File: src/rtl/uart_pkg.sv
// Definitions shared by the UART receive and transmit sides: oversampling
// ratio, frame width and the receive state encoding.
package uart_pkg;

    localparam int OVERSAMPLE = 8;
    localparam int DATA_BITS  = 8;

    typedef enum logic [1:0] {
        IDLE  = 2'd0,
        START = 2'd1,
        DATA  = 2'd2,
        BREAK = 2'd3
    } rx_state_t;

endpackage

File: src/rtl/uart_sync.sv
// Multi-flop synchroniser for the asynchronous serial line. Every stage
// resets to 1 so a reset looks like an idle line.
module uart_sync #(
    parameter int SYNC_STAGES = 2
) (
    input  logic clk,
    input  logic rst_n,
    input  logic d,
    output logic q
);

    logic [SYNC_STAGES-1:0] sync_q;
    logic [SYNC_STAGES-1:0] sync_d;

    always_comb begin
        sync_d = {sync_q[SYNC_STAGES-2:0], d};
    end

    always_ff @(posedge clk or negedge rst_n) begin
        if (!rst_n) begin
            sync_q <= '1;
        end else begin
            sync_q <= sync_d;
        end
    end

    assign q = sync_q[SYNC_STAGES-1];

endmodule

File: src/rtl/uart_rx_ctrl.sv
// UART receive controller: qualifies the start bit, runs the external
// oversampling counter and assembles LSB-first bytes with stop-bit checking.
module uart_rx_ctrl
    import uart_pkg::*;
#(
    parameter int SYNC_STAGES = 2,
    parameter int HALF_BIT    = OVERSAMPLE / 2
) (
    input  logic       clk,
    input  logic       rst_n,
    input  logic       rx,
    input  logic       count8,
    input  logic       count72,
    output logic       cnt_en,
    output logic [7:0] rx_data,
    output logic       rx_valid,
    output logic       frame_err,
    output logic       busy
);

    localparam logic [2:0] HCNT_LAST = 3'(HALF_BIT - 1);

    logic                 rx_s;
    rx_state_t            state_q, state_d;
    logic [2:0]           hcnt_q, hcnt_d;
    logic [DATA_BITS-1:0] sh_q, sh_d;
    logic [DATA_BITS-1:0] rx_data_q, rx_data_d;
    logic                 rx_valid_q, rx_valid_d;
    logic                 frame_err_q, frame_err_d;
    logic                 cnt_en_q, cnt_en_d;

    uart_sync #(
        .SYNC_STAGES(SYNC_STAGES)
    ) u_sync (
        .clk  (clk),
        .rst_n(rst_n),
        .d    (rx),
        .q    (rx_s)
    );

    always_ff @(posedge clk or negedge rst_n) begin
        if (!rst_n) begin
            state_q     <= IDLE;
            hcnt_q      <= 3'd0;
            sh_q        <= '0;
            rx_data_q   <= '0;
            rx_valid_q  <= 1'b0;
            frame_err_q <= 1'b0;
            cnt_en_q    <= 1'b0;
        end else begin
            state_q     <= state_d;
            hcnt_q      <= hcnt_d;
            sh_q        <= sh_d;
            rx_data_q   <= rx_data_d;
            rx_valid_q  <= rx_valid_d;
            frame_err_q <= frame_err_d;
            cnt_en_q    <= cnt_en_d;
        end
    end

    always_comb begin
        state_d     = state_q;
        hcnt_d      = hcnt_q;
        sh_d        = sh_q;
        rx_data_d   = rx_data_q;
        rx_valid_d  = 1'b0;
        frame_err_d = 1'b0;
        cnt_en_d    = cnt_en_q;

        case (state_q)
            IDLE: begin
                cnt_en_d = 1'b0;
                hcnt_d   = 3'd0;
                if (!rx_s) begin
                    state_d = START;
                end
            end

            // Start bit must stay low for half a bit; the counter is then
            // enabled so its origin sits on the start-bit midpoint.
            START: begin
                if (rx_s) begin
                    state_d = IDLE;
                    hcnt_d  = 3'd0;
                end else if (hcnt_q == HCNT_LAST) begin
                    state_d  = DATA;
                    hcnt_d   = 3'd0;
                    cnt_en_d = 1'b1;
                end else begin
                    hcnt_d = hcnt_q + 3'd1;
                end
            end

            // count72 takes priority over count8 when both are raised.
            DATA: begin
                if (count72) begin
                    cnt_en_d = 1'b0;
                    if (rx_s) begin
                        rx_data_d  = sh_q;
                        rx_valid_d = 1'b1;
                        state_d    = IDLE;
                    end else begin
                        frame_err_d = 1'b1;
                        state_d     = BREAK;
                    end
                end else if (count8) begin
                    sh_d = {rx_s, sh_q[DATA_BITS-1:1]};
                end
            end

            // A line held low must go high before another start is accepted.
            BREAK: begin
                cnt_en_d = 1'b0;
                if (rx_s) begin
                    state_d = IDLE;
                end
            end

            default: begin
                state_d  = IDLE;
                cnt_en_d = 1'b0;
            end
        endcase
    end

    assign cnt_en    = cnt_en_q;
    assign rx_data   = rx_data_q;
    assign rx_valid  = rx_valid_q;
    assign frame_err = frame_err_q;
    assign busy      = (state_q != IDLE);

endmodule

File: config.mk
export PLATFORM = asap7
export DESIGN_NAME = uart_rx_ctrl
export DESIGN_NICKNAME = d
export VERILOG_FILES = /design/src/rtl/uart_pkg.sv /design/src/rtl/uart_sync.sv /design/src/rtl/uart_rx_ctrl.sv
export SDC_FILE = /design/constraint.sdc
export NUM_CORES = 1
export LEC_CHECK = 0
export ABC_CLOCK_PERIOD_IN_PS = 335
export BUFFER_PORTS_ARGS = -buffer_cell BUFx3_ASAP7_75t_R
export CORE_ASPECT_RATIO = 0.9
export CORE_MARGIN = 1
export CORE_UTILIZATION = 60
export CORNER = TC
export DETAILED_ROUTE_END_ITERATION = 10
export GPL_ROUTABILITY_DRIVEN = 0
export PLACE_DENSITY_LB_ADDON = 0.2
export SETUP_SLACK_MARGIN = 15.0
export SYNTH_ARGS = -nofsm -noshare
export SYNTH_HDL_FRONTEND = slang
export SYNTH_SLANG_ARGS = --single-unit
export TNS_END_PERCENT = 50
File: constraint.sdc
# times in ps, capacitances in fF
create_clock -name clk -period 335 [get_ports clk]
set_input_delay 50.25 -clock clk [delete_from_list [all_inputs] [get_ports clk]]
set_output_delay 50.25 -clock clk [all_outputs]
set_load 1 [all_outputs]
* Word level (Yosys, flattened, before mapping)
Index checks and enable logic that the tools add are counted.
** Storage, ports and cells
- Register bits after elaboration :: 26
- Input bits :: 5
- Output and inout bits :: 12
- Word-level logic and storage cells :: 48
** Cells by class
- $add $sub $neg :: 1
- Equal/unequal tests :: 10
- Muxes and demuxes :: 20
- Bitwise operators :: 1
- Reductions and logical operators :: 8
** Operator list (number)
- $mux 2 :: 6
- $mux 1 :: 9
- $reduce_and 3->1 :: 3
- $ne 2x2->1 const B :: 4
- $pmux 2 s4 :: 1
- $mux 3 :: 2
- $pmux 3 s2 :: 1
- $eq 2x2->1 const B :: 2
- $reduce_and 4->1 :: 1
- $reduce_bool 2->1 :: 2
- $add 3x1->3 const B :: 1
- $eq 3x2->1 const B :: 1
- $ne 3x2->1 const B :: 1
- $pmux 1 s3 :: 1
- $eq 2x1->1 const B :: 1
- $logic_not 2->1 :: 1
- $ne 2x1->1 const B :: 1
- $reduce_or 2->1 :: 1
- $not 1->1 :: 1

* Logic depth before layout (Yosys ltp)
Gate-level depths: netlist of the first run.
- Depth in word-level cells :: 4
- Mapped depth :: 4
- Depth with buffers taken out :: 3

* Cells and area by module
A second synthesis of the first run with hierarchy kept.
** Unflattened totals
- Cells, all modules :: 113
- Area total of the unflattened synthesis :: 18.225 µm²
** By module, submodules not included
- uart_rx_ctrl :: times used 1, cells an instance 108, area an instance 17.277 µm², sequential area each 9.098 µm²
- uart_sync :: times used 1, cells an instance 5, area an instance 0.948 µm², sequential area each 0.758 µm²

* Least setup slack after synthesis of the first run
OpenSTA, ideal clock, no wires.
- Path type :: register to register
- From :: register state_q[0]
- To :: register rx_data_q[0], in the netlist rx_data[0]
- Library setup time :: 23.5 ps
- Data arrival time :: 166.3 ps
- Required time :: 311.5 ps
- Slack :: 145.1 ps
- Cell stages (with the launch flop) :: 5
- Path buffers :: 1
- Clock period less this slack :: 189.9 ps
- Cells stage by stage :: DFFASRHQNx1 -> INVx2 -> OR4x1 -> BUFx6f -> AOI21x1
** Between the ends
- Cells in the longest elaborated chain, start to end :: 2
** RTL lines
- from (decl) :: line uart_rx_ctrl.sv:24 : rx_state_t state_q, state_d;
- from (signal assigned) :: line uart_rx_ctrl.sv:51 : state_q <= state_d;
- $eq 2x2->1 :: line uart_rx_ctrl.sv:70 : case (state_q)
- $reduce_and 3->1 (no line)
- to (signal assigned) :: line uart_rx_ctrl.sv:54 : rx_data_q <= rx_data_d;
- to (decl) :: line uart_rx_ctrl.sv:27 : logic [DATA_BITS-1:0] rx_data_q, rx_data_d;
No other way between the ends.
A chain may end at the register's enable or synchronous reset.

* Worst setup path after layout of the first run
- From :: register state_q[0]
- To :: output port busy
** Between the ends
- Cells in the longest elaborated chain, start to end :: 1
** RTL lines
- $reduce_bool 2->1 :: line uart_rx_ctrl.sv:130 : assign busy = (state_q != IDLE);
- to (decl) :: line uart_rx_ctrl.sv:18 : output logic busy
No other way between the ends.

==> results of run 1 <==
cell usage in the layout, fill, tap and decap left out:
| master | n |
|---|---|
| INVx1 | 19 |
| INVx2 | 2 |
| DFFASRHQNx1 | 26 |
| AND4x1 | 4 |
| OR5x1 | 1 |
| AND5x1 | 17 |
| AND3x1 | 1 |
| BUFx3 | 18 |
| AOI21x1 | 17 |
| NOR2x1 | 4 |
| NAND2x1 | 1 |
| OR3x1 | 3 |
| BUFx2 | 5 |
| AO21x1 | 4 |
| TIEHIx1 | 26 |
| AO32x1 | 1 |
| OR4x1 | 2 |
| BUFx8 | 1 |
kinds of logic (layout without fill, tap and decap cells):
| group | after synthesis | count (layout) | share of synthesized area (%) |
|---|---|---|---|
| compound gates | 22 | 22 | 13.7 |
| flops | 26 | 26 | 55.0 |
| other cells | 1 | 26 | 0.244 |
| simple gates | 33 | 33 | 19.5 |
| buf+inv | 31 | 45 | 11.5 |
path summary, 6_finish.rpt:
kind | start | endpoint | slack [ps] | cells past startpoint
max reg2reg | state_q[1] | state_q[0] | 94 | 4
max in group asynchronous | rst_n | u_sync.sync_q[1] | 275 | 2
max | state_q[0] | busy | 73 | 3
min in group asynchronous | rst_n | sh_q[6] | 15 | 2
min | rx | u_sync.sync_q[0] | 9 | 2
min reg2reg | u_sync.sync_q[0] | u_sync.sync_q[1] | 46 | 1
power by group:
group / switching (W) / total, W / internal, W
Clock: 0.0000255 / 0.0000448 / 0.0000193
Sequential: 0.00000142 / 0.0000724 / 0.0000710
Combinational: 0.00000858 / 0.0000117 / 0.00000312
Total: 0.0000355 / 0.000129 / 0.0000934
flip-flops by register name, indices dropped and copies added, names as in the netlist:
| register | flops |
|---|---|
| cnt_en | 1 |
| frame_err | 1 |
| hcnt_q | 3 |
| rx_data | 8 |
| rx_valid | 1 |
| sh_q | 8 |
| state_q | 2 |
| u_sync.sync_q | 2 |
cell type report:
| type | instances | share of cell area, % |
|---|---|---|
| Tap cell | 36 | 4.99 |
| Sequential cell | 26 | 46.8 |
| Multi-Input combinational cell | 55 | 28.3 |
| Tie cell | 26 | 5.40 |
| Inverter | 21 | 4.50 |
| Clock buffer | 4 | 1.87 |
| Timing Repair Buffer | 20 | 8.17 |
metrics by stage:
stage	instance area, µm²	hold slack [ps]	util [%]
after floorplan	19.0	23.6	-
after global placement	20.5	47.3	73.7
final	21.1	8.60	75.7
after CTS	21.1	7.74	75.7
after detailed placement	20.5	48.5	73.7
after global routing	21.1	4.14	75.7
worst register-to-register path: cells and delay by family, from the launching register on:
kind	cells	stage delay (ps)
buffers and inverters	2	94
and+or+nand+nor	2	71
DFF	1	64
what timing repair did:
item / CTS / global route
endpoints found under the setup margin: 0 / 0
gates resized for setup: 0 / 0
hold buffers: 2 / 0
hold endpoints to repair: 8 / 0
setup buffers: 0 / 0
metal layers:
layer  up-vias  wire length (µm)
M5           0                 6
M3          84               125
M2         621                97
M6           0                 0
M7           -                 0
M1         452                 -
M4           9                33
==> metrics.md, run 1 <==
| Metric | Value |
|---|---|
| Status | finished clean |
| Mapped Area | about 18 µm² |
| Multi-input gate area | 5.95 µm² |
| CP cell instances | BUFx3 > NAND2x1 > BUFx3 |
| Yosys Warn Count | 1 |
| Reg area | just under 10 µm² |
| Tightest Hold Check Type | input pin to flop |
| Worst setup path class | flop to output pin |
| Drt wl/cell | between 1 and 1.5 µm |
| I/O Pins | 17 |
| Clk pin slew, worst setup/hold paths | between 40 and 50 ps |
| Layout Skew | around 4.7 ps |
| Crit Path Max Fanout | 23 |
| Crit path top cell by count | BUFx3 |
| Area leader, netlist | DFFASRHQNx1 |
| GRT Util Overall | around 6.3% |
| Via count | 1,166 |
| Count leader, synth | DFFASRHQNx1 |
| Top-area cell type share of the netlist area | between 50% and 60% |
| Clock buffer count from CTS | 3 |
| Vias in the first global route | about 1,100 |
| Startpoint type of the worst setup path | flop |
| CTS root buffer | BUFx2 |
| Top FF cell, synth | DFFASRHQNx1 |
| Largest net degree at the start of global routing | 27 |
| Antenna Cells | 0 |
| Avg Inst Size Synth | between 0.15 and 0.2 µm² |
| CTS max path bufs | 2 |
| Ys async rst share | 100% |
| Row Count | 18 |
| Pins over their slew limit | 0 |
| Slowest cell on crit path | DFFASRHQNx1 |
| Critical path endpoint category | output pin |
| Worst skew pair latency | a little under 50 ps |
| Fin crit period | 262 ps |
| DP Worst Slack | between 100 and 150 ps |
| Antenna viol nets, final | 0 |
| Routing usage on M3 | 11.8% |
| Setup TNS | 0 ps |
| M2 usage | around 15% |
| DR DRC count | 0 |
| Starting Density | between 60 and 70% |
| Final #Nets | between 150 and 200 |
| Final period util | between 70% and 80% |
| Synth area leaders | DFFASRHQNx1 (55%), AND5x1 (11%), AOI21x1 (11%) |
| Most crowded layer after global routing | M2 |
| FF+latch count, synth | 26 |
| Synth top cells by count | DFFASRHQNx1 (26), INVx1 (19), AND5x1 (17), AOI21x1 (17), BUFx6f (5) |
| Leak | around 15 nW |
| Worst slew pin tran | approximately 110 ps |
| Power, Total | 0.000129 W |
| Max_cap viols | 0 |
| Core box area | approximately 28 µm² |
| Via density | approximately 6.2 |
| First-pass GRT wire length | around 450 µm |
| Fillers | between 100 and 150 |
| Synth-to-layout area growth | 17.6% |
| Die Wd | about 7.8 µm |
| Cell Pwr Density | approximately 6100 nW/µm² |
| Distinct cells, synth | 18 |
| Die area | approximately 56 µm² |
| RSZ-0062 raised after global routing | false |
| Drt pass-1 iters | 2 |
| Ratio of cells with drive above 1 in the final layout | between 10% and 20% |
| CTS tree | done |
| Worst path bufs/invs | 2 |
| Htree depth | 1 |
| Port bufs | 16 |
| Slew margin rel. | ~64% |
| Grt M4 use | under 10% |
| Max incr delay on CP | 73 ps |
| WP data arrival | between 200 and 250 ps |
| Cell count after placement | ~180 |
| Die H | ~7.2 µm |
| Fin. Hold Viols | 0 |
| Seq/Total Area, Yosys | approximately 55% |
| DRT iter0 DRCs | 33 |
| Peak VDD IR | roughly 3300 µV |
| Post-DP HPWL | between 150 and 200 µm |
| Fmax | between 3 and 4 GHz |
| Grt total ovfl | 0 |
| # setup viols final | 0 |
| Final worst slack | 73.5 ps |
| Critical Path RT | ~280 ps |
| CP delay by family, top | flip-flops |
| # clock sinks | 26 |
| Count of non-filler cells in the finished layout | between 150 and 200 |
| Routed wire length | 263 µm |
| Post-Syn Instances | approximately 110 |
Note: power is estimated with default switching activity, not from simulation.
==> run 2: changes to the inputs <==
ABC_CLOCK_PERIOD_IN_PS = 220   (was 335)
CORE_UTILIZATION = 51   (was 60)
clock period = 220 ps   (was 335 ps; I/O delays follow)
==> metrics.md, run 2 (same netlist as run 1, synthesis figures left out) <==
| Metric | Value |
|---|---|
| RSZ-0062 raised after global routing | true |
| Final worst slack | 5.06 ps (-68.4 ps) |
| Critical path endpoint category | output pin |
| DRT iter0 DRCs | 69 (+110%) |
| Fin. Hold Viols | 0 (unchanged) |
| Peak VDD IR | 3730 µV (+12%) |
| Die H | 7.62 µm (+6.1%) |
| Max incr delay on CP | 78 ps (+4 ps) |
| Cell Pwr Density | 8410 nW/µm² (+37%) |
| # setup viols final | 0 (unchanged) |
| Most frequent cells in the layout | DFFASRHQNx1 (26), TIEHIx1 (26), BUFx3 (25), INVx1 (18), AOI21x1 (17) |
| Status | finished clean |
| Drt pass-1 iters | 3 (+1) |
| Leak | 18.2 nW (+18%) |
| Multi-input gate area | 6.31 µm² (+6.1%) |
| Slew margin rel. | 68.0% (+3.5 points) |
| CTS max path bufs | 2 (unchanged) |
| Startpoint type of the worst setup path | flop |
| Layout Skew | 4.67 ps (+0.0188 ps) |
| # clock sinks | 26 (unchanged) |
| Drt wl/cell | 1.54 µm (+10%) |
| I/O Pins | 17 (unchanged) |
| Cell Area, Placed | 20.9 µm² (+1.8%) |
| Grt total ovfl | 0 (unchanged) |
| Row Count | 20 (+2) |
| Final #Nets | 175 (+11%) |
| Fillers | 174 (+36%) |
| Synth-to-layout area growth | 28.7% |
| Die area | 62.8 µm² (+13%) |
| Post-DP HPWL | 209 µm (+4.8%) |
| Starting Density | 53.4% (-11 points) |
| Worst slew pin tran | 102 ps (-11.3 ps) |
| Tightest Hold Check Type | input pin to flop |
| Critical Path RT | 187 ps (-98 ps) |
| Reg area | 9.86 µm² (unchanged) |
| Final period util | roughly 100% |
| Vias in the first global route | 1,192 (+12%) |
| Core box area | 33.5 µm² (+21%) |
| Final instance area | 23.0 µm² (+9.4%) |
| Antenna viol nets, final | 0 (unchanged) |
| Fmax | 4.65 GHz |
| Via density | 6.28 (+1.2%) |
| First-pass GRT wire length | 560 µm (+24%) |
| Port bufs | 16 (unchanged) |
| Final Util | 68.7% (-7.0 points) |
| Hold slack | 2.80 ps (-5.80 ps) |
| GRT Util Overall | 6.94% (+0.69 points) |
| Max_cap viols | 0 (unchanged) |
| Via count | 1,312 (+13%) |
| Pins over their slew limit | 0 (unchanged) |
| WP data arrival | 182 ps (-29 ps) |
| Largest net degree at the start of global routing | 25 (-7.4%) |
| CTS root buffer | BUFx2 |
| CP cell instances | BUFx6f > NAND2x2 > BUFx3 |
| Slowest cell on crit path | DFFASRHQNx1 |
| Worst skew pair latency | 51 ps (+2 ps) |
| Die Wd | 8.25 µm (+6.3%) |
| Crit Path Max Fanout | 3 (-87%) |
| Worst setup path class | flop to output pin |
| Fin crit period | approximately 210 ps |
| Clock buffer count from CTS | 3 (unchanged) |
| Htree depth | 1 (unchanged) |
| Clk pin slew, worst setup/hold paths | 43 ps (+3 ps) |
| DP Worst Slack | 18.8 ps (-82.5 ps) |
| Routed wire length | 322 µm (+22%) |
| CTS tree | done |
| DR DRC count | 0 (unchanged) |
| Antenna Cells | 0 (unchanged) |
| Ratio of cells with drive above 1 in the final layout | 27.8% (+11 points) |
run 2: worst max-delay path, delay by kind of cell, from the launching register on:
kind / cells / cell delay (ps)
flops: 1 / 78
simple gates: 1 / 9
buf+inv: 2 / 43
run 2: layer usage:
| metal | GRT usage (%) | routed length, µm | vias up |
|---|---|---|---|
| M7 | 0 | 0 | - |
| M6 | 0 | 0 | 0 |
| M5 | 2.86 | 11 | 0 |
| M4 | 1.98 | 39 | 13 |
| M3 | 13.8 | 159 | 111 |
| M2 | 15.6 | 111 | 699 |
| M1 | - | - | 489 |
run 2: worst paths after layout:
path                       cells past startpoint               end  slack (ps)             start
max reg2reg                                    4           sh_q[3]           6        state_q[0]
max                                            3              busy           5        state_q[0]
min reg2reg                                    1  u_sync.sync_q[1]          45  u_sync.sync_q[0]
max in group asynchronous                      5        rx_data[3]         137             rst_n
min in group asynchronous                      4  u_sync.sync_q[0]           6             rst_n
min                                            2         frame_err           3           count72
run 2: what timing repair did:
action	4_1_cts	5_1_grt
setup endpoints to repair	15	21
pin swaps	4	12
hold buffers	6	0
setup buffers	7	1
resized for setup	11	4
cloned	2	0
hold endpoints to repair	27	0
run 2: layout make-up:
class / count / share of cell area (%)
multi-input cells: 56 / 27.4
clock buffers: 3 / 0.949
tie cells: 26 / 4.94
well taps: 40 / 5.06
inverters: 21 / 4.30
clock inverters: 1 / 0.316
flip-flops and latches: 26 / 42.8
repair buffers: 36 / 14.2
run 2: through the flow:
| stage | TNS, ps | std cells | power, W |
|---|---|---|---|
| after floorplan | 0 | 138 | 0.000127 |
| after global placement | 0 | 189 | 0.000132 |
| after detailed placement | 0 | 189 | 0.000133 |
| after CTS | 0 | 208 | 0.000194 |
| after global routing | -3.58 | 209 | 0.000201 |
| final | 0 | 209 | 0.000194 |
run 2: where the power goes:
| group | switching (W) | leakage (nW) | total [W] | internal (W) |
|---|---|---|---|---|
| Combinational | 0.0000158 | 13.0 | 0.0000250 | 0.00000916 |
| Clock | 0.0000426 | 0.281 | 0.0000588 | 0.0000162 |
| Sequential | 0.00000195 | 4.87 | 0.000110 | 0.000108 |
| Total | 0.0000604 | 18.2 | 0.000194 | 0.000133 |
